This design was run with modified .lib files in place of the original ASAP7 PDK's. Gate delays, capacitances and power were changed (see the excerpt below), so these are not the results of the original ASAP7. The PDK's .lef, .gds and wire RC files are unchanged.

`config.mk`:
```
export PLATFORM = asap7
export DESIGN_NAME = interrupt_acknowledge_sequencer
export DESIGN_NICKNAME = d
export VERILOG_FILES = /design/src/rtl/interrupt_acknowledge_sequencer.sv
export SDC_FILE = /design/constraint.sdc
export NUM_CORES = 1
export LEC_CHECK = 0
export ABC_AREA = 0
export BC_NLDM_LIB_FILES = /design/modified/asap7sc7p5t_AO_RVT_FF_nldm_211120.lib /design/modified/asap7sc7p5t_INVBUF_RVT_FF_nldm_220122.lib /design/modified/asap7sc7p5t_OA_RVT_FF_nldm_211120.lib /design/modified/asap7sc7p5t_SIMPLE_RVT_FF_nldm_211120.lib /design/modified/asap7sc7p5t_SEQ_RVT_FF_nldm_220123.lib
export BUFFER_PORTS_ARGS = -buffer_cell BUFx4_ASAP7_75t_R
export CAP_MARGIN = 0
export CORE_ASPECT_RATIO = 1.4
export CORE_MARGIN = 2.5
export CORE_UTILIZATION = 57
export CORNER = BC
export CTS_CLUSTER_SIZE = 20
export DETAILED_ROUTE_END_ITERATION = 10
export PLACE_DENSITY_LB_ADDON = 0.12
export SYNTH_ARGS = -nofsm -noshare
export SYNTH_HDL_FRONTEND = slang
export SYNTH_SLANG_ARGS = --single-unit
```
`constraint.sdc`:
```
# times in ps, capacitances in fF
create_clock -name clock -period 460 [get_ports clock]
set_input_delay 46 -clock clock [delete_from_list [all_inputs] [get_ports clock]]
set_output_delay 46 -clock clock [all_outputs]
set_load 1 [all_outputs]
```
`src/rtl/interrupt_acknowledge_sequencer.sv`:
```
// INTA# handshake sequencer for the 8259A control logic: resolves the winning request,
// owns the in-service register and drives the vector bytes onto the internal bus.
module interrupt_acknowledge_sequencer (
    input  logic       clock,
    input  logic       reset,
    input  logic       interrupt_acknowledge_n,
    input  logic       write_initial_command_word_1,
    input  logic       mode_8086,
    input  logic [4:0] interrupt_vector_base,
    input  logic [7:0] interrupt_request_register,
    input  logic [7:0] interrupt_mask,
    input  logic [2:0] priority_rotate,
    input  logic [7:0] end_of_interrupt,
    output logic       interrupt_to_cpu,
    output logic [7:0] in_service_register,
    output logic [7:0] highest_level_in_service,
    output logic [7:0] acknowledge_interrupt,
    output logic       end_of_acknowledge_sequence,
    output logic       out_control_logic_data,
    output logic [7:0] control_logic_data
);

    typedef enum logic [1:0] {IDLE, ACK1, ACK2, ACK3} state_t;

    state_t     state, state_next;
    logic       prev_inta;
    logic       mode_latched, mode_next;
    logic [2:0] level, level_next;
    logic       fall, rise, seq_end;
    logic [7:0] set_mask, resolved;
    logic [3:0] res_find, isr_find;
    logic [2:0] res_level, isr_level;
    logic       outranks;
    logic       drive_en_next;
    logic [7:0] drive_data_next;

    // Returns {valid, rank}; rank 0 is the highest-priority level (priority_rotate + 1).
    function automatic logic [3:0] find_rank(input logic [7:0] v, input logic [2:0] rot);
        logic [15:0] dbl;
        logic [3:0]  r;
        dbl = {v, v} >> ({1'b0, rot} + 4'd1);
        r = 4'd0;
        for (int i = 7; i >= 0; i--) begin
            if (dbl[i]) r = {1'b1, 3'(i)};
        end
        return r;
    endfunction

    assign fall = prev_inta & ~interrupt_acknowledge_n;
    assign rise = ~prev_inta & interrupt_acknowledge_n;

    always_comb begin
        res_find  = find_rank(interrupt_request_register & ~interrupt_mask, priority_rotate);
        isr_find  = find_rank(in_service_register, priority_rotate);
        res_level = res_find[2:0] + priority_rotate + 3'd1;
        isr_level = isr_find[2:0] + priority_rotate + 3'd1;
        resolved  = res_find[3] ? (8'b1 << res_level) : 8'h00;
        highest_level_in_service = isr_find[3] ? (8'b1 << isr_level) : 8'h00;
        outranks  = res_find[3] && (!isr_find[3] || (res_find[2:0] < isr_find[2:0]));
    end

    always_comb begin
        state_next = state;
        level_next = level;
        mode_next  = mode_latched;
        set_mask   = 8'h00;
        seq_end    = 1'b0;
        case (state)
            IDLE: if (fall) begin
                state_next = ACK1;
                level_next = res_find[3] ? res_level : 3'd7;   // spurious uses level 7
                mode_next  = mode_8086;
                set_mask   = resolved;
            end
            ACK1: if (fall) state_next = ACK2;
            ACK2: begin
                if (fall && !mode_latched) begin
                    state_next = ACK3;
                end else if (rise && mode_latched) begin
                    state_next = IDLE;
                    seq_end    = 1'b1;
                end
            end
            ACK3: if (rise) begin
                state_next = IDLE;
                seq_end    = 1'b1;
            end
            default: state_next = IDLE;
        endcase
    end

    always_comb begin
        drive_en_next   = 1'b0;
        drive_data_next = 8'h00;
        if (!interrupt_acknowledge_n) begin
            case (state_next)
                ACK1: if (!mode_next) begin
                    drive_en_next   = 1'b1;
                    drive_data_next = 8'hCD;
                end
                ACK2: begin
                    drive_en_next   = 1'b1;
                    drive_data_next = mode_next ? {interrupt_vector_base, level_next}
                                                : {interrupt_vector_base[2:0], level_next, 2'b00};
                end
                ACK3: begin
                    drive_en_next   = 1'b1;
                    drive_data_next = {3'b000, interrupt_vector_base};
                end
                default: ;
            endcase
        end
    end

    always_ff @(posedge clock or posedge reset) begin
        if (reset) begin
            state                       <= IDLE;
            prev_inta                   <= 1'b1;
            mode_latched                <= 1'b0;
            level                       <= 3'd0;
            interrupt_to_cpu            <= 1'b0;
            in_service_register         <= 8'h00;
            acknowledge_interrupt       <= 8'h00;
            end_of_acknowledge_sequence <= 1'b0;
            out_control_logic_data      <= 1'b0;
            control_logic_data          <= 8'h00;
        end else if (write_initial_command_word_1) begin
            state                       <= IDLE;
            prev_inta                   <= 1'b1;
            mode_latched                <= 1'b0;
            level                       <= 3'd0;
            interrupt_to_cpu            <= 1'b0;
            in_service_register         <= 8'h00;
            acknowledge_interrupt       <= 8'h00;
            end_of_acknowledge_sequence <= 1'b0;
            out_control_logic_data      <= 1'b0;
            control_logic_data          <= 8'h00;
        end else begin
            state                       <= state_next;
            prev_inta                   <= interrupt_acknowledge_n;
            mode_latched                <= mode_next;
            level                       <= level_next;
            in_service_register         <= (in_service_register & ~end_of_interrupt) | set_mask;
            end_of_acknowledge_sequence <= seq_end;
            out_control_logic_data      <= drive_en_next;
            control_logic_data          <= drive_data_next;
            if (end_of_acknowledge_sequence) acknowledge_interrupt <= 8'h00;
            if (state == IDLE && fall)       acknowledge_interrupt <= resolved;
            if (fall)                        interrupt_to_cpu <= 1'b0;
            else if (state == IDLE)          interrupt_to_cpu <= outranks;
        end
    end

endmodule

```
`asap7_excerpts/config.mk`:
```
# Excerpt of asap7/config.mk
# The design's config.mk overrides what is set with ?=.
export DONT_USE_CELLS          = *x1p*_ASAP7* *xp*_ASAP7*
export DONT_USE_CELLS          += SDF* ICG*
export MIN_ROUTING_LAYER       ?= M2
export MIN_CLK_ROUTING_LAYER   ?= M4
export MAX_ROUTING_LAYER       ?= M7
```
`asap7_excerpts/tech.lef`:
```
# Excerpt of asap7/lef/asap7_tech_1x_201209.lef
LAYER M1
  TYPE ROUTING ;
  DIRECTION VERTICAL ;
  PITCH 0.036 ;
  WIDTH 0.018 ;
END M1
LAYER M2
  TYPE ROUTING ;
  DIRECTION HORIZONTAL ;
  WIDTH 0.018 ;
  PITCH 0.045 0.036 ;
END M2
LAYER M3
  TYPE ROUTING ;
  DIRECTION VERTICAL ;
  PITCH 0.036 ;
  WIDTH 0.018 ;
END M3
LAYER M4
  TYPE ROUTING ;
  DIRECTION HORIZONTAL ;
  PITCH 0.048 ;
  WIDTH 0.024 ;
END M4
LAYER M5
  TYPE ROUTING ;
  DIRECTION VERTICAL ;
  PITCH 0.048 ;
  WIDTH 0.024 ;
END M5
LAYER M6
  TYPE ROUTING ;
  DIRECTION HORIZONTAL ;
  PITCH 0.064 ;
  WIDTH 0.032 ;
END M6
LAYER M7
  TYPE ROUTING ;
  DIRECTION VERTICAL ;
  PITCH 0.064 ;
  WIDTH 0.032 ;
  TYPE ROUTING ;
  DIRECTION VERTICAL ;
END M7
# Excerpt of asap7/lef/asap7sc7p5t_28_R_1x_220121a.lef
SITE asap7sc7p5t
  CLASS CORE ;
  SIZE 0.054 BY 0.270 ;
END asap7sc7p5t
```
`asap7_excerpts/setRC.tcl`:
```
# Excerpt of asap7/setRC.tcl
# Resistance in kohm and capacitance in fF, per um of wire. Final timing uses extracted values instead.
set_layer_rc -layer M2 -resistance 4.62311E-02 -capacitance 1.84542E-01
set_layer_rc -layer M3 -resistance 3.63251E-02 -capacitance 1.53955E-01
set_layer_rc -layer M4 -resistance 2.03083E-02 -capacitance 1.89434E-01
set_layer_rc -layer M5 -resistance 1.93005E-02 -capacitance 1.71593E-01
set_layer_rc -layer M6 -resistance 1.18619E-02 -capacitance 1.76146E-01
set_layer_rc -layer M7 -resistance 1.25311E-02 -capacitance 1.47030E-01
set_wire_rc -signal -resistance 3.23151E-02 -capacitance 1.73323E-01
set_wire_rc -clock -resistance 5.13971E-02 -capacitance 1.44549E-01
```
`asap7_excerpts/modified/cells.lib`:
```
/* Modified .lib (not the original ASAP7 values) */
/* Excerpt of the modified library that the flow read. Cells: for some kinds of gate, the type with
   the most total area after synthesis (run 1). It also covers part of the worst setup path after
   synthesis (run 1). Some of that path's arcs have their delay table, with only the index points
   near the path's slews and loads. Of an arc's conditions, only those that set its delay on the
   path are kept. The other tables are samples, cut to their first index points. All files have the
   units and conditions of the first. Other cells, attributes and tables are omitted. */
/* /design/modified/asap7sc7p5t_AO_RVT_FF_nldm_211120.lib (modified) */
library (asap7sc7p5t_AO_RVT_FF_nldm_211120) {
  delay_model : table_lookup;
  capacitive_load_unit (1,ff);
  leakage_power_unit : "1pW";
  time_unit : "1ps";
  voltage_unit : "1V";
  nom_voltage : 0.77;
  lu_table_template (delay_template_7x7_x1) {
    variable_1 : input_net_transition;
    variable_2 : total_output_net_capacitance;
  }
  cell (AO221x1_ASAP7_75t_R) {
    area : 0.1458;
    pin (Y) {
      direction : output;
      function : "(A1 * A2) + (B1 * B2) + (C)";
      timing () {
        related_pin : "B2";
        timing_sense : positive_unate;
        timing_type : combinational;
        when : "(A1 * !A2 * B1 * !C)";
        cell_fall (delay_template_7x7_x1) {
          index_1 ("5, 10");
          index_2 ("0.72, 1.44");
          values ( \
            "24.0989, 27.2609", \
            "25.5872, 28.753" \
          );
        }
      }
    }
    pin (A1) {
      direction : input;
      capacitance : 0.377567;
      rise_capacitance : 0.372154;
      fall_capacitance : 0.377567;
    }
    pin (A2) {
      direction : input;
      capacitance : 0.352953;
      rise_capacitance : 0.350905;
      fall_capacitance : 0.352953;
    }
    pin (B1) {
      direction : input;
      capacitance : 0.410713;
      rise_capacitance : 0.410703;
      fall_capacitance : 0.410713;
    }
    pin (B2) {
      direction : input;
      capacitance : 0.387062;
      rise_capacitance : 0.387062;
      fall_capacitance : 0.383408;
    }
    pin (C) {
      direction : input;
      capacitance : 0.384777;
      rise_capacitance : 0.379215;
      fall_capacitance : 0.384777;
    }
  }
  cell (AO32x1_ASAP7_75t_R) {
    area : 0.11664;
    leakage_power () {
      value : 46.1981;
    }
    pin (Y) {
      direction : output;
      function : "(A1 * A2 * A3) + (B1 * B2)";
    }
    pin (A1) {
      direction : input;
      capacitance : 0.400272;
      rise_capacitance : 0.396744;
      fall_capacitance : 0.400272;
    }
    pin (A2) {
      direction : input;
      capacitance : 0.338211;
      rise_capacitance : 0.338211;
      fall_capacitance : 0.335799;
    }
    pin (A3) {
      direction : input;
      capacitance : 0.372563;
      rise_capacitance : 0.372563;
      fall_capacitance : 0.369959;
    }
    pin (B1) {
      direction : input;
      capacitance : 0.349854;
      rise_capacitance : 0.349314;
      fall_capacitance : 0.349854;
    }
    pin (B2) {
      direction : input;
      capacitance : 0.319024;
      rise_capacitance : 0.319024;
      fall_capacitance : 0.315328;
    }
  }
}
/* /design/modified/asap7sc7p5t_INVBUF_RVT_FF_nldm_220122.lib (modified) */
library (asap7sc7p5t_INVBUF_RVT_FF_nldm_211120) {
  lu_table_template (delay_template_7x7_x1) {
    variable_1 : input_net_transition;
    variable_2 : total_output_net_capacitance;
  }
  power_lut_template (power_template_7x7_x1) {
    variable_1 : input_transition_time;
    variable_2 : total_output_net_capacitance;
  }
  cell (BUFx12f_ASAP7_75t_R) {
    area : 0.26244;
    pin (Y) {
      direction : output;
      function : "A";
      timing () {
        related_pin : "A";
        timing_sense : positive_unate;
        timing_type : combinational;
        cell_fall (delay_template_7x7_x1) {
          index_1 ("5, 10");
          index_2 ("5.76, 11.52");
          values ( \
            "11.1493, 12.739", \
            "12.6079, 14.1987" \
          );
        }
      }
    }
    pin (A) {
      direction : input;
      capacitance : 2.60175;
      rise_capacitance : 2.60175;
      fall_capacitance : 2.59691;
    }
  }
  cell (BUFx3_ASAP7_75t_R) {
    area : 0.08748;
    leakage_power () {
      value : 108.286;
    }
    pin (Y) {
      direction : output;
      function : "A";
    }
    pin (A) {
      direction : input;
      capacitance : 0.693513;
      rise_capacitance : 0.693366;
      fall_capacitance : 0.693513;
    }
  }
  cell (INVx1_ASAP7_75t_R) {
    area : 0.04374;
    leakage_power () {
      value : 22.5052;
    }
    pin (Y) {
      direction : output;
      function : "!A";
      internal_power () {
        related_pin : "A";
        rise_power (power_template_7x7_x1) {
          index_1 ("5, 10, 20");
          index_2 ("0.72, 1.44, 2.88");
          values ( \
            "0.274761, 0.282978, 0.289721", \
            "0.264547, 0.269493, 0.274498", \
            "0.268115, 0.270047, 0.27166" \
          );
        }
      }
    }
    pin (A) {
      direction : input;
      capacitance : 0.594833;
      rise_capacitance : 0.5948;
      fall_capacitance : 0.594833;
    }
  }
  cell (INVx3_ASAP7_75t_R) {
    area : 0.0729;
    pin (Y) {
      direction : output;
      function : "!A";
      timing () {
        related_pin : "A";
        timing_sense : negative_unate;
        timing_type : combinational;
        cell_fall (delay_template_7x7_x1) {
          index_1 ("5, 10, 20");
          index_2 ("1.44, 2.88");
          values ( \
            "4.10379, 5.36368", \
            "5.07852, 6.73249", \
            "6.30104, 8.56651" \
          );
        }
      }
    }
    pin (A) {
      direction : input;
      capacitance : 1.70472;
      rise_capacitance : 1.70404;
      fall_capacitance : 1.70472;
    }
  }
}
/* /design/modified/asap7sc7p5t_OA_RVT_FF_nldm_211120.lib (modified) */
library (asap7sc7p5t_OA_RVT_FF_nldm_211120) {
  lu_table_template (delay_template_7x7_x1) {
    variable_1 : input_net_transition;
    variable_2 : total_output_net_capacitance;
  }
  cell (OA211x2_ASAP7_75t_R) {
    area : 0.11664;
    leakage_power () {
      value : 53.8363;
    }
    pin (Y) {
      direction : output;
      function : "(A1 * B * C) + (A2 * B * C)";
      timing () {
        related_pin : "C";
        timing_sense : positive_unate;
        timing_type : combinational;
        when : "(A1 * A2 * B)";
        cell_fall (delay_template_7x7_x1) {
          index_1 ("5, 10");
          index_2 ("1.44, 2.88");
          values ( \
            "28.2294, 31.25", \
            "29.8174, 32.8518" \
          );
        }
      }
    }
    pin (A1) {
      direction : input;
      capacitance : 0.568224;
      rise_capacitance : 0.563471;
      fall_capacitance : 0.568224;
    }
    pin (A2) {
      direction : input;
      capacitance : 0.59894;
      rise_capacitance : 0.59857;
      fall_capacitance : 0.59894;
    }
    pin (B) {
      direction : input;
      capacitance : 0.458868;
      rise_capacitance : 0.458868;
      fall_capacitance : 0.451806;
    }
    pin (C) {
      direction : input;
      capacitance : 0.469624;
      rise_capacitance : 0.469624;
      fall_capacitance : 0.461099;
    }
  }
}
/* /design/modified/asap7sc7p5t_SIMPLE_RVT_FF_nldm_211120.lib (modified) */
library (asap7sc7p5t_SIMPLE_RVT_FF_nldm_250407) {
  lu_table_template (delay_template_7x7) {
    variable_1 : input_net_transition;
    variable_2 : total_output_net_capacitance;
  }
  power_lut_template (power_template_7x7) {
    variable_1 : input_transition_time;
    variable_2 : total_output_net_capacitance;
  }
  cell (AND3x1_ASAP7_75t_R) {
    area : 0.08748;
    cell_leakage_power : 34.8204;
    leakage_power () {
      value : 34.8204;
    }
    pin (Y) {
      direction : output;
      function : "(A * B * C)";
      internal_power () {
        related_pin : "C";
        rise_power (power_template_7x7) {
          index_1 ("5, 10, 20");
          index_2 ("0.72, 1.44");
          values ( \
            "0.488869, 0.502145", \
            "0.474453, 0.487586", \
            "0.461079, 0.46967" \
          );
        }
      }
    }
    pin (A) {
      direction : input;
      capacitance : 0.574923;
      rise_capacitance : 0.574131;
      fall_capacitance : 0.574923;
    }
    pin (B) {
      direction : input;
      capacitance : 0.538953;
      rise_capacitance : 0.538953;
      fall_capacitance : 0.529123;
    }
    pin (C) {
      direction : input;
      capacitance : 0.567967;
      rise_capacitance : 0.567967;
      fall_capacitance : 0.557461;
    }
  }
  cell (AND3x2_ASAP7_75t_R) {
    area : 0.10206;
    pin (Y) {
      direction : output;
      function : "(A * B * C)";
      timing () {
        related_pin : "C";
        timing_sense : positive_unate;
        timing_type : combinational;
        cell_fall (delay_template_7x7) {
          index_1 ("10, 20");
          index_2 ("1.44, 2.88");
          values ( \
            "17.8183, 20.387", \
            "21.6557, 24.2276" \
          );
        }
      }
    }
    pin (A) {
      direction : input;
      capacitance : 0.575631;
      rise_capacitance : 0.574873;
      fall_capacitance : 0.575631;
    }
    pin (B) {
      direction : input;
      capacitance : 0.538855;
      rise_capacitance : 0.538855;
      fall_capacitance : 0.529188;
    }
    pin (C) {
      direction : input;
      capacitance : 0.568056;
      rise_capacitance : 0.568056;
      fall_capacitance : 0.557635;
    }
  }
  cell (FAx1_ASAP7_75t_R) {
    area : 0.20412;
    cell_leakage_power : 93.0752;
    leakage_power () {
      value : 93.0752;
    }
    pin (CON) {
      direction : output;
      function : "(!A * !B) + (!A * !CI) + (!B * !CI)";
      timing () {
        related_pin : "CI";
        timing_sense : negative_unate;
        timing_type : combinational;
        when : "(!A * B)";
        cell_rise (delay_template_7x7) {
          index_1 ("5, 10");
          index_2 ("1.44, 2.88");
          values ( \
            "18.0513, 25.9253", \
            "19.5598, 27.4904" \
          );
        }
      }
    }
    pin (SN) {
      direction : output;
      function : "(A * B * !CI) + (A * !B * CI) + (!A * B * CI) + (!A * !B * !CI)";
    }
    pin (A) {
      direction : input;
      capacitance : 1.57333;
      rise_capacitance : 1.57333;
      fall_capacitance : 1.57188;
    }
    pin (B) {
      direction : input;
      capacitance : 1.72632;
      rise_capacitance : 1.72381;
      fall_capacitance : 1.72632;
    }
    pin (CI) {
      direction : input;
      capacitance : 1.27149;
      rise_capacitance : 1.26976;
      fall_capacitance : 1.27149;
    }
  }
  cell (NAND2x1_ASAP7_75t_R) {
    area : 0.08748;
    cell_leakage_power : 64.2601;
    leakage_power () {
      value : 64.2601;
    }
    pin (Y) {
      direction : output;
      function : "(!A) + (!B)";
      timing () {
        related_pin : "A";
        timing_sense : negative_unate;
        timing_type : combinational;
        cell_rise (delay_template_7x7) {
          index_1 ("5, 10");
          index_2 ("0.72, 1.44, 2.88");
          values ( \
            "10.4692, 13.1722, 18.4266", \
            "12.6819, 15.4011, 20.6912" \
          );
        }
      }
    }
    pin (A) {
      direction : input;
      capacitance : 0.884764;
      rise_capacitance : 0.884764;
      fall_capacitance : 0.857154;
    }
    pin (B) {
      direction : input;
      capacitance : 0.886051;
      rise_capacitance : 0.884731;
      fall_capacitance : 0.886051;
    }
  }
  cell (NOR2x1_ASAP7_75t_R) {
    area : 0.08748;
    cell_leakage_power : 34.4047;
    leakage_power () {
      value : 34.4047;
    }
    pin (Y) {
      direction : output;
      function : "(!A * !B)";
      timing () {
        related_pin : "A";
        timing_sense : negative_unate;
        timing_type : combinational;
        cell_rise (delay_template_7x7) {
          index_1 ("5, 10, 20");
          index_2 ("0.72, 1.44");
          values ( \
            "5.35426, 6.84497", \
            "6.316, 7.85429", \
            "7.55503, 9.38909" \
          );
        }
      }
    }
    pin (A) {
      direction : input;
      capacitance : 0.969602;
      rise_capacitance : 0.936948;
      fall_capacitance : 0.969602;
    }
    pin (B) {
      direction : input;
      capacitance : 0.982729;
      rise_capacitance : 0.982729;
      fall_capacitance : 0.980985;
    }
  }
  cell (OR3x1_ASAP7_75t_R) {
    area : 0.08748;
    cell_leakage_power : 45.8682;
    leakage_power () {
      value : 45.8682;
    }
    pin (Y) {
      direction : output;
      function : "(A) + (B) + (C)";
    }
    pin (A) {
      direction : input;
      capacitance : 0.457587;
      rise_capacitance : 0.457587;
      fall_capacitance : 0.456727;
    }
    pin (B) {
      direction : input;
      capacitance : 0.429231;
      rise_capacitance : 0.421022;
      fall_capacitance : 0.429231;
    }
    pin (C) {
      direction : input;
      capacitance : 0.452388;
      rise_capacitance : 0.443214;
      fall_capacitance : 0.452388;
    }
  }
  cell (OR4x1_ASAP7_75t_R) {
    area : 0.10206;
    pin (Y) {
      direction : output;
      function : "(A) + (B) + (C) + (D)";
      timing () {
        related_pin : "B";
        timing_sense : positive_unate;
        timing_type : combinational;
        cell_fall (delay_template_7x7) {
          index_1 ("5, 10, 20");
          index_2 ("0.72, 1.44, 2.88");
          values ( \
            "21.3637, 23.9585, 28.1902", \
            "22.2172, 24.8052, 29.0361", \
            "24.1436, 26.7251, 30.9579" \
          );
        }
      }
    }
    pin (A) {
      direction : input;
      capacitance : 0.459851;
      rise_capacitance : 0.459851;
      fall_capacitance : 0.458766;
    }
    pin (B) {
      direction : input;
      capacitance : 0.429551;
      rise_capacitance : 0.421501;
      fall_capacitance : 0.429551;
    }
    pin (C) {
      direction : input;
      capacitance : 0.428634;
      rise_capacitance : 0.419766;
      fall_capacitance : 0.428634;
    }
    pin (D) {
      direction : input;
      capacitance : 0.44131;
      rise_capacitance : 0.431669;
      fall_capacitance : 0.44131;
    }
  }
  cell (TIEHIx1_ASAP7_75t_R) {
    area : 0.04374;
    cell_leakage_power : 0.89944;
    leakage_power () {
      value : 0.89944;
    }
    pin (H) {
      direction : output;
      function : "1";
    }
  }
  cell (XNOR2x1_ASAP7_75t_R) {
    area : 0.17496;
    cell_leakage_power : 135.669;
    leakage_power () {
      value : 135.669;
    }
    pin (Y) {
      direction : output;
      function : "(A * B) + (!A * !B)";
    }
    pin (A) {
      direction : input;
      capacitance : 1.22729;
      rise_capacitance : 1.1947;
      fall_capacitance : 1.22729;
    }
    pin (B) {
      direction : input;
      capacitance : 1.24045;
      rise_capacitance : 1.23001;
      fall_capacitance : 1.24045;
    }
  }
  cell (XNOR2x2_ASAP7_75t_R) {
    area : 0.16038;
    pin (Y) {
      direction : output;
      function : "(A * B) + (!A * !B)";
      timing () {
        related_pin : "B";
        timing_sense : negative_unate;
        timing_type : combinational;
        when : "!A";
        cell_fall (delay_template_7x7) {
          index_1 ("10, 20, 40");
          index_2 ("1.44, 2.88, 5.76");
          values ( \
            "26.7905, 29.4837, 33.9041", \
            "28.7772, 31.4718, 35.9022", \
            "31.5258, 34.1956, 38.588" \
          );
        }
      }
    }
    pin (A) {
      direction : input;
      capacitance : 0.790035;
      rise_capacitance : 0.785356;
      fall_capacitance : 0.790035;
    }
    pin (B) {
      direction : input;
      capacitance : 0.740468;
      rise_capacitance : 0.740468;
      fall_capacitance : 0.670298;
    }
  }
}
/* /design/modified/asap7sc7p5t_SEQ_RVT_FF_nldm_220123.lib (modified) */
library (asap7sc7p5t_SEQ_RVT_FF_nldm_220123) {
  lu_table_template (delay_template_7x7) {
    variable_1 : input_net_transition;
    variable_2 : total_output_net_capacitance;
  }
  power_lut_template (passive_power_template_7x1) {
    variable_1 : input_transition_time;
  }
  cell (DFFASRHQNx1_ASAP7_75t_R) {
    area : 0.37908;
    leakage_power () {
      value : 106.776;
    }
    pin (QN) {
      direction : output;
      function : "IQN";
      timing () {
        related_pin : "CLK";
        timing_sense : non_unate;
        timing_type : rising_edge;
        cell_rise (delay_template_7x7) {
          index_1 ("5, 10, 20");
          index_2 ("0.72, 1.44, 2.88");
          values ( \
            "46.9188, 51.4043, 58.8079", \
            "48.8429, 53.3413, 60.7484", \
            "52.2818, 56.7807, 64.1872" \
          );
        }
      }
    }
    pin (CLK) {
      direction : input;
      capacitance : 0.49812;
      rise_capacitance : 0.49812;
      fall_capacitance : 0.497928;
      internal_power () {
        when : "(!D * !RESETN * !SETN * !QN)";
        rise_power (passive_power_template_7x1) {
          index_1 ("5, 10, 20");
          values ( \
            "0.47499, 0.468117, 0.46146" \
          );
        }
      }
    }
    pin (D) {
      direction : input;
      capacitance : 0.617195;
      rise_capacitance : 0.617195;
      fall_capacitance : 0.614306;
    }
    pin (RESETN) {
      direction : input;
      capacitance : 0.79488;
      rise_capacitance : 0.79488;
      fall_capacitance : 0.7923;
    }
    pin (SETN) {
      direction : input;
      capacitance : 1.15282;
      rise_capacitance : 1.15049;
      fall_capacitance : 1.15282;
    }
    ff (IQN,IQNN) {
      clear : "!SETN";
      clocked_on : "CLK";
      next_state : "!D";
      preset : "!RESETN";
    }
  }
}
```
(results with the modified .lib)
# == Use of the excerpt's cells after synthesis (run 1) ==
# synth_cell_usage
lib_cell,count,area_um2
DFFASRHQNx1,34,12.889
AND3x1,30,2.624
INVx1,59,2.581
OA211x2,19,2.216
OR3x1,25,2.187
AO32x1,18,2.100
NAND2x1,24,2.100
BUFx3,18,1.575
NOR2x1,18,1.575
OR4x1,14,1.429
AO221x1,7,1.021
XNOR2x1,5,0.875
XNOR2x2,4,0.642
FAx1,2,0.408
BUFx12f,1,0.262
INVx3,2,0.146
AND3x2,1,0.102
TIEHIx1,1,0.044
types not in the excerpt (25),135,14.770
total,417,49.543

# == Slew, load and delay along the worst setup path after synthesis (run 1) ==
# No wires, ideal clock.
# synth_launch
path_kind,input to output
port_arrival_ps,46.0
# synth_path_arcs
lib_cell,pins,edge_in_out,input_transition_ps,load_cap_fF,arc_delay_ps
BUFx6f,A->Y,rise->rise,0.0,7.17,11.0
INVx3,A->Y,rise->fall,9.6,2.30,6.0
BUFx6f,A->Y,fall->fall,6.8,7.37,13.3
BUFx12f,A->Y,fall->fall,8.8,6.14,12.4
OA211x2,C->Y,fall->fall,6.1,1.33,28.3
OR4x1,B->Y,fall->fall,11.4,0.37,21.2
AO32x1,A3->Y,fall->fall,7.3,0.38,26.1
AO221x1,B2->Y,fall->fall,8.8,0.93,26.1
AND3x2,C->Y,fall->fall,12.1,2.86,21.1
OR2x2,B->Y,fall->fall,12.0,0.58,15.2
BUFx2,A->Y,fall->fall,5.4,1.27,12.1
FAx1,CI->CON,fall->rise,6.0,1.53,18.8
XNOR2x2,B->Y,rise->fall,34.2,0.96,29.8
AND2x2,B->Y,fall->fall,8.0,0.46,16.1
AO21x1,B->Y,fall->fall,6.0,2.96,26.3
AND2x2,A->Y,fall->fall,21.9,1.00,23.5
# synth_capture
arrival_ps,353.4
required_ps,414.0
slack_ps,60.6

(results with the modified .lib)
==> flow_summary.ini, run 1 <==
[route]
drtIter0Drc = 120
dr.pass1.iters = 4
antenna_left = 0
avgViaCountPerCell = 7.04
wl_per_cell_um = 2.00
drcViolationCount = 0
wl_mm = 1.16
vias = 4081

[sta]
min_period_over_period_pct = 96.8
tightest_slew_ps = 75.3
tns_ps = 0
fmax_mhz = 2250
rsz0062_at_grt = no
hold_viol = 0
setup_viol = 0
final_max_slew_viol_count = 0
slew_headroom_pct = 76.5
fin_worst_skew_ps = 3.24
period_needed_ps = 445
setup_ws_ps = 14.9

[finish]
final-seq-area_um2 = 12.9
final_nets = 538
final_common_cell = BUFx4
final_cell_mix = BUFx4, INVx1, DFFASRHQNx1, TIEHIx1, AND3x1
areaGrowthSynthToFinish_pct = 19.4
fillerInstances = 515
multi_input_area_um2 = 30.9
n_antenna_cell = 0
drive_above_1_share_pct = 36.8

[pwr]
p_leak_nw = 23.9
pwr_density_cell_mw_per_mm2 = 7930
p_total_mw = 0.469
ir_worst_vdd_v = 0.00266

[placement]
port_buffers = 71
dp_hpwl_um = 938
post-place-ws_ps = 23.7
gp_routability_congestion = 0.571

[floorplanning]
die_w_um = 12.9
io_pins = 72
start_util_pct = 58.6
dieArea_um2 = 206
fp-row-count = 40
coreArea_um2 = 84.6
die_h_um = 16.0

[setup_path]
reg2regPathDepth = 9
required_ps = 414
startpoint_type = register
worst_ep_arrival_time_ps = 399
crit_fanout = 4
path_class = reg -> out
cp-end-kind = output port

[synth]
async_reset_ff_share_pct = 100
netlist_instances = 417
synth_cell_types = 43
syn_area_um2 = 49.5
ys_seq_area_share_pct = 26.0
yosysWarningCount = 1
yosys_register_bits = 34
syn-mean-instance-area_um2 = 0.119
synth_ff_type = DFFASRHQNx1

[global_route]
grt_max_degree = 39
grtUsageTotal_pct = 6.60
grt_pass1_wl_mm = 1.80
grt_overflow = 0
grt_pass1_vias = 3683

[status]
status = completed

[clock_tree]
cts_sinks = 34
clkTransAtPathRegs_ps = 17
clock_latency_ps = 39
cts_setup_buffers = 0
htreeDepth = 2
clockBufferDepth = 2
clock-root-buffer = BUFx4
hold_buffers = 0
cts_buffers = 5
cts_tree = built
cts_resized = 0

[job]
drv_cap = 0

[min_path]
hp-class = in -> reg
holdPathStages = 2
==> cell type report <==
class,count,area share (%)
inverters,62,4.71
repair buffers,74,12.7
multi-input cells,288,52.2
tie cells,34,2.51
clock buffers,8,2.10
flip-flops and latches,34,21.8
well taps,80,3.94
==> worst paths after layout <==
kind,start,end,slack (ps)
max,in_service_register[7],highest_level_in_service[3],15
min in group asynchronous,reset,acknowledge_interrupt[0],25
min reg2reg,acknowledge_interrupt[5],acknowledge_interrupt[5],58
max reg2reg,in_service_register[2],interrupt_to_cpu,165
max in group asynchronous,reset,prev_inta,388
min,write_initial_command_word_1,state[1],19
==> layer usage <==
layer	wire length (um)	track usage, %
M3	603	14.2
M2	373	12.6
M7	0	0
M4	137	3.04
M5	46	2.07
M6	0	0
==> synthesized netlist by cell type, types with 3 or more instances <==
library cell,instances,share of area (%)
AO22x1,3,0.79
OAI21x1,3,0.71
AND2x2,29,5.1
XNOR2x1,5,1.8
AO21x1,16,2.8
AOI21x1,5,1.2
AO32x1,18,4.2
XNOR2x2,4,1.3
OA21x2,14,2.9
BUFx3,18,3.2
OA211x2,19,4.5
AO221x1,7,2.1
AND3x1,30,5.3
BUFx2,11,1.6
DFFASRHQNx1,34,26
AND2x4,10,2.9
AND4x1,10,2.1
OR3x1,25,4.4
AO31x2,3,1.4
INVx1,59,5.2
NAND2x1,24,4.2
NOR2x1,18,3.2
OR4x1,14,2.9
NAND3x1,3,0.97
OR2x2,9,1.6
==> worst max-delay path: stages (launching register included) <==
cell,delay (ps)
DFFASRHQNx1,60
NAND2x1,13
OA211x2,34
OR4x1,23
AO32x1,27
AO221x1,28
AND3x2,22
OR2x2,17
FAx1,20
XNOR2x2,31
AND2x2,16
AO21x1,27
AND2x2,24
BUFx4,16
==> logic make-up after synthesis <==
| group | share of synthesized area, % |
|---|---|
| compound gates | 24.4 |
| simple gates | 33.5 |
| buf+inv | 11.5 |
| fa+ha+maj | 0.824 |
| other cells | 0.0883 |
| xor+xnor | 3.71 |
| flops | 26.0 |
==> flip-flops by register name, indices dropped and copies added, names as in the netlist <==
signal,cells
acknowledge_interrupt,8
control_logic_data,8
in_service_register,8
level,3
state,2
end_of_acknowledge_sequence,1
interrupt_to_cpu,1
mode_latched,1
out_control_logic_data,1
prev_inta,1
==> report_power, final <==
part | leakage (nW) | internal (mW) | switching, mW
logic | 21.1 | 0.138 | 0.0963
clock network | 0.902 | 0.0739 | 0.0399
registers | 1.95 | 0.114 | 0.00672
==> through the flow <==
step	area [um^2]	hold WS (ps)	utilization [%]	cells
after floorplan	51.0	38.8	-	450
after global placement	57.9	56.7	68.5	572
after detailed placement	57.9	56.7	68.5	572
final	59.1	18.9	69.9	580
after CTS	59.1	19.6	69.9	580
after global routing	59.1	18.7	69.9	580
(Power assumes the default switching activity.)
==> run 2: changes to the inputs <==
--- a/config.mk
+++ b/config.mk
@@ -15,6 +15,7 @@
 export CORNER = BC
 export CTS_CLUSTER_SIZE = 20
 export DETAILED_ROUTE_END_ITERATION = 10
+export MAX_ROUTING_LAYER = M5
 export PLACE_DENSITY_LB_ADDON = 0.12
 export SYNTH_ARGS = -nofsm -noshare
 export SYNTH_HDL_FRONTEND = slang
(results with the modified .lib)
==> run 2 against run 1 <==
  * Register-to-register slack barely moved
  * Worst hold slack improved by 2.5 ps
  * Sequential power barely moved
  * Clock skew fell by 1.3 ps
  * Clock power fell by 18%
  * Non-clock buffer count did not move
  * Count of clock-buffer cells in the layout did not move
  * Design area fell by 0.42%
  * Power fell by 4.4%
  * Critical path depth did not move
  * Global-route usage rose by 2.0 points
==> flow_summary.ini, run 2 (synthesis gave the netlist of run 1 again) <==
[clock_tree]
cts_setup_buffers = 0
cts_buffers = 5
clock_latency_ps = 37
clkTransAtPathRegs_ps = 14
htreeDepth = 2
cts_sinks = 34
clock-root-buffer = BUFx4
hold_buffers = 0
cts_tree = built
clockBufferDepth = 2
cts_resized = 0

[placement]
dp_hpwl_um = 933
port_buffers = 71
gp_routability_congestion = 0.610
placed_cell_area_um2 = 57.9

[finish]
n_antenna_cell = 0
biggestRegsByFlops = acknowledge_interrupt x8, control_logic_data x8, in_service_register x8
fillerInstances = 487
final_area_um2 = 58.9
drive_above_1_share_pct = 36.8
final_common_cell = BUFx4
utilization_pct = 69.6
final_cell_mix = BUFx4, INVx1, DFFASRHQNx1, TIEHIx1, AND3x1
final_nets = 538
areaGrowthSynthToFinish_pct = 18.9

[route]
avgViaCountPerCell = 6.93
wl_m3_um = 585
wl_per_cell_um = 1.98
antenna_left = 0
dr.pass1.iters = 4
drtIter0Drc = 158
drcViolationCount = 0
vias = 4018
wl_m4_um = 130
wl_m2_um = 378
wl_mm = 1.15

[pwr]
p_total_mw = 0.448
p_leak_nw = 23.7
pwr_density_cell_mw_per_mm2 = 7610
ir_worst_vdd_v = 0.00252

[setup_path]
cpPeakStageDelay_ps = 61
cp-end-kind = output port
cp_num_buf_inv = 1
cp_top_family = simple AND/OR/NAND/NOR gates
crit_fanout = 4
path_class = reg -> out
crit_chain = NAND2x1, OA211x2, OR4x1, AO32x1, AO221x1, AND3x2, OR2x2, FAx1, XOR2x2, AND2x2, AO21x1, AND3x1, BUFx4
required_ps = 414
worst_ep_arrival_time_ps = 402
crit_cells = 13
critPathSlowestCell = DFFASRHQNx1
startpoint_type = register
reg2regPathDepth = 9

[sta]
min_period_over_period_pct = 97.3
setup_viol = 0
period_needed_ps = 448
final_max_slew_viol_count = 0
tns_ps = 0
fin_worst_skew_ps = 1.98
hold_viol = 0
rsz0062_at_grt = no
holdWs_ps = 21.5
tightest_slew_ps = 76.4
slew_headroom_pct = 76.1
fmax_mhz = 2230

[floorplanning]
io_pins = 72
die_w_um = 12.9
dieArea_um2 = 206
coreArea_um2 = 84.6
fp-row-count = 40
start_util_pct = 58.6
die_h_um = 16.0

[min_path]
hp-class = in -> reg
holdPathStages = 2

[global_route]
grt_overflow = 0
grt_pass1_vias = 3650
grt_max_degree = 39
grt_pass1_wl_mm = 1.81
grtUsageTotal_pct = 8.59

[job]
drv_cap = 0

[status]
status = completed
==> run 2: changes by cell type in the layout (fill, tap and decap cells not counted) <==
cell,change
BUFx2,+1
BUFx16f,-1
==> run 2: layer usage <==
layer  part of all wire (%)  track usage [%]  up-vias
M7                        0                -        -
M6                        0                -        0
M5                      4.7             2.35        0
M4                       11             2.81       48
M3                       51             13.8      268
M2                       33             13.1     2127
M1                        -                -     1575
==> run 2: worst reg2reg max path, delay by kind of cell (launching register included) <==
kind	cells	stage delay [ps]
compound gates	7	171
flops	1	60
simple gates	2	49
==> run 2: final cells by class <==
class	count	area (um^2)	share of cell area (%)
Clock buffer	8	0.991	1.68
Tap cell	80	2.33	3.96
Tie cell	34	1.49	2.53
Multi-Input combinational cell	288	30.9	52.5
Timing Repair Buffer	74	7.51	12.8
Sequential cell	34	12.9	21.9
Inverter	62	2.78	4.73
==> run 2: where the power goes <==
group	switching (mW)	internal (mW)	leakage (nW)
sequential	0.00679	0.115	1.95
clock	0.0370	0.0562	0.668
combinational	0.0958	0.138	21.1
==> run 2: final timing paths <==
kind | start | endpoint | slack (ps)
setup / recovery | in_service_register[7] | highest_level_in_service[5] | 12
hold / removal | write_initial_command_word_1 | state[1] | 21
setup reg to reg | in_service_register[2] | interrupt_to_cpu | 165
hold reg to reg | acknowledge_interrupt[2] | acknowledge_interrupt[2] | 58
max in group asynchronous | reset | prev_inta | 385
min in group asynchronous | reset | in_service_register[0] | 25
==> run 2: metrics by stage <==
stage / worst slack [ps] / instances
after global routing: 0.796 / 580
after floorplan: 60.6 / 450
after detailed placement: 22.4 / 572
after global placement: 27.9 / 572
after CTS: 14.1 / 580
final: 12.3 / 580
==> run 3: changes to the inputs <==
--- a/config.mk
+++ b/config.mk
@@ -5,18 +5,21 @@
 export SDC_FILE = /design/constraint.sdc
 export NUM_CORES = 1
 export LEC_CHECK = 0
-export ABC_AREA = 0
+export ABC_AREA = 1
 export BC_NLDM_LIB_FILES = /design/modified/asap7sc7p5t_AO_RVT_FF_nldm_211120.lib /design/modified/asap7sc7p5t_INVBUF_RVT_FF_nldm_220122.lib /design/modified/asap7sc7p5t_OA_RVT_FF_nldm_211120.lib /design/modified/asap7sc7p5t_SIMPLE_RVT_FF_nldm_211120.lib /design/modified/asap7sc7p5t_SEQ_RVT_FF_nldm_220123.lib
 export BUFFER_PORTS_ARGS = -buffer_cell BUFx4_ASAP7_75t_R
 export CAP_MARGIN = 0
+export CELL_PAD_IN_SITES_DETAIL_PLACEMENT = 2
+export CELL_PAD_IN_SITES_GLOBAL_PLACEMENT = 2
 export CORE_ASPECT_RATIO = 1.4
 export CORE_MARGIN = 2.5
-export CORE_UTILIZATION = 57
+export CORE_UTILIZATION = 36
 export CORNER = BC
 export CTS_CLUSTER_SIZE = 20
 export DETAILED_ROUTE_END_ITERATION = 10
 export MAX_ROUTING_LAYER = M5
 export PLACE_DENSITY_LB_ADDON = 0.12
+export SKIP_CTS_REPAIR_TIMING = 1
 export SYNTH_ARGS = -nofsm -noshare
 export SYNTH_HDL_FRONTEND = slang
 export SYNTH_SLANG_ARGS = --single-unit
(results with the modified .lib)
==> run 3 against run 2 <==
  * Critical path depth is 3 higher
  * Design area increased by 8.8%
  * Worst hold slack lost 4.1 ps
  * Non-clock buffer count is 2 lower
==> flow_summary.ini, run 3 <==
[route]
drtIter0Drc = 64
antenna_left = 0
vias = 3706
wl_mm = 1.27
dr.pass1.iters = 3
avgViaCountPerCell = 5.66
drcViolationCount = 0
wl_per_cell_um = 1.93

[sta]
tns_ps = 0
final_max_slew_viol_count = 0
setup_viol = 0
rsz0062_at_grt = no
hold_viol = 0
min_period_over_period_pct = 88.1
tightest_slew_ps = 79.2
slew_headroom_pct = 75.2
fin_worst_skew_ps = 2.05
fmax_mhz = 2470
period_needed_ps = 405

[synth]
synth-compound-area-share_pct = 17.8
synth_cell_types = 33
async_reset_ff_share_pct = 100
synth.area.top_cells = DFFASRHQNx1, NOR2x1, NOR3x1
synth.most_common_cell = NOR2x1
synthXorXnorAreaFrac_pct = 1.88
yosys.area_share.simple_pct = 42.1
synth_comb_area_leader = simple AND/OR/NAND/NOR gates
synth_commonest_cells = NOR2x1, INVx1, NOR3x1
yosysTopAreaCellShare_pct = 24.5
yosysTopAreaCell = DFFASRHQNx1
yosysWarningCount = 1
syn_area_um2 = 52.6
synth_ff_type = DFFASRHQNx1
synth_fa_ha_area_share_pct = 0.776
netlist_instances = 450
syn-mean-instance-area_um2 = 0.117
ys_seq_area_share_pct = 24.5
yosys_register_bits = 34

[finish]
n_antenna_cell = 0
drive_above_1_share_pct = 24.3
final_nets = 589
utilization_pct = 45.0
final_area_um2 = 64.1
biggestRegsByFlops = acknowledge_interrupt x8, control_logic_data x8, in_service_register x8
final_common_cell = NOR2x1
areaGrowthSynthToFinish_pct = 21.8
final_cell_mix = NOR2x1, INVx1, BUFx4

[clock_tree]
cts_buffers = 5
clkTransAtPathRegs_ps = 15
clock-root-buffer = BUFx4
cts_tree = built
cts_sinks = 34
htreeDepth = 2
clock_latency_ps = 38
clockBufferDepth = 2

[setup_path]
cpPeakStageDelay_ps = 63
critPathSlowestCell = FAx1
cp_num_buf_inv = 3
worst_ep_arrival_time_ps = 359
required_ps = 414
crit_top_cell = NOR2x1
startpoint_type = register
crit_fanout = 4
crit_chain = INVx1, AOI211x1, NOR2x1, NOR2x1, NOR2x1, NOR2x1, NOR2x1, NOR2x1, NOR2x1, NOR2x1, OAI21x1, NAND2x1, FAx1, INVx1, NOR3x1, BUFx4
cp-end-kind = output port
cp_top_family = simple AND/OR/NAND/NOR gates
path_class = reg -> out

[global_route]
grt_pass1_wl_mm = 2.07
grt_pass1_vias = 4080
grt_max_degree = 36
grt_overflow = 0
grtUsageTotal_pct = 7.00

[floorplanning]
fp-row-count = 52
die_h_um = 19.3
coreArea_um2 = 143
start_util_pct = 36.9
die_w_um = 15.2
io_pins = 72
dieArea_um2 = 294

[pwr]
p_leak_nw = 22.6
ir_worst_vdd_v = 0.00197
pwr_density_cell_mw_per_mm2 = 6650

[placement]
placed_cell_area_um2 = 62.9
gp_routability_congestion = 0.600
port_buffers = 71
dp_hpwl_mm = 1.10

[min_path]
hp-class = in -> reg

[status]
status = completed

[job]
drv_cap = 0
run 3: path summary, 6_finish.rpt:
check                                             start                           to  slack [ps]  cells after the start
min in group asynchronous                         reset     acknowledge_interrupt[5]          27                      3
setup reg to reg                 in_service_register[4]             interrupt_to_cpu         201                     13
max in group asynchronous                         reset                    prev_inta         382                      3
hold reg to reg                        interrupt_to_cpu             interrupt_to_cpu          54                      2
setup / recovery                 in_service_register[4]  highest_level_in_service[5]          55                     16
hold / removal             write_initial_command_word_1                     level[2]          17                      2
run 3: worst register-to-register path: stages (launching register included):
cell	delay (ps)
DFFASRHQNx1	58
INVx1	23
AOI211x1	30
OAI21x1	18
OA21x2	22
NOR2x1	9
INVx2	11
NOR2x1	11
NOR2x2	10
AND2x2	20
NOR2x1	7
NOR2x1	6
NOR2x1	8
OAI21x1	11
run 3: power by group:
part	switching (mW)	leakage, nW	internal, mW
clock	0.0400	0.902	0.0739
combinational	0.109	19.7	0.0937
sequential	0.00273	1.95	0.107
total	0.152	22.6	0.274
run 3: kinds of logic (layout without fill, tap and decap cells):
logic type               Yosys count  after routing
AO/OA/AOI/OAI                     77             77
XOR/XNOR                           6              6
adder cells (fa/ha/maj)            2              2
buffers and inverters            124            192
flip-flops                        34             34
other                              1             34
AND/OR/NAND/NOR                  206            206
run 3: through the flow:
step	total power, mW	setup slack [ps]	hold slack, ps	instances
finish	0.426	54.6	17.3	655
global route	0.444	30.0	17.4	655
CTS	0.432	50.7	17.1	655
detailed placement	0.317	60.8	54.7	647
global placement	0.315	68.5	54.9	647
floorplan	0.277	132	45.5	483
run 3: area by class of cell:
cell class / count / area, um^2
well taps: 104 / 3.03
repair buffers: 72 / 7.33
fillers: 1030 / 78.4
multi-input cells: 291 / 32.9
flip-flops and latches: 34 / 12.9
clock buffers: 8 / 1.24
inverters: 112 / 5.18
tie cells: 34 / 1.49
run 3: routing by layer:
metal	vias up	wire (um)	global-route usage (%)
M7	-	0	-
M6	0	0	-
M5	0	66	1.89
M4	45	73	1.66
M3	105	690	12.6
M2	2016	435	9.64
M1	1540	-	-
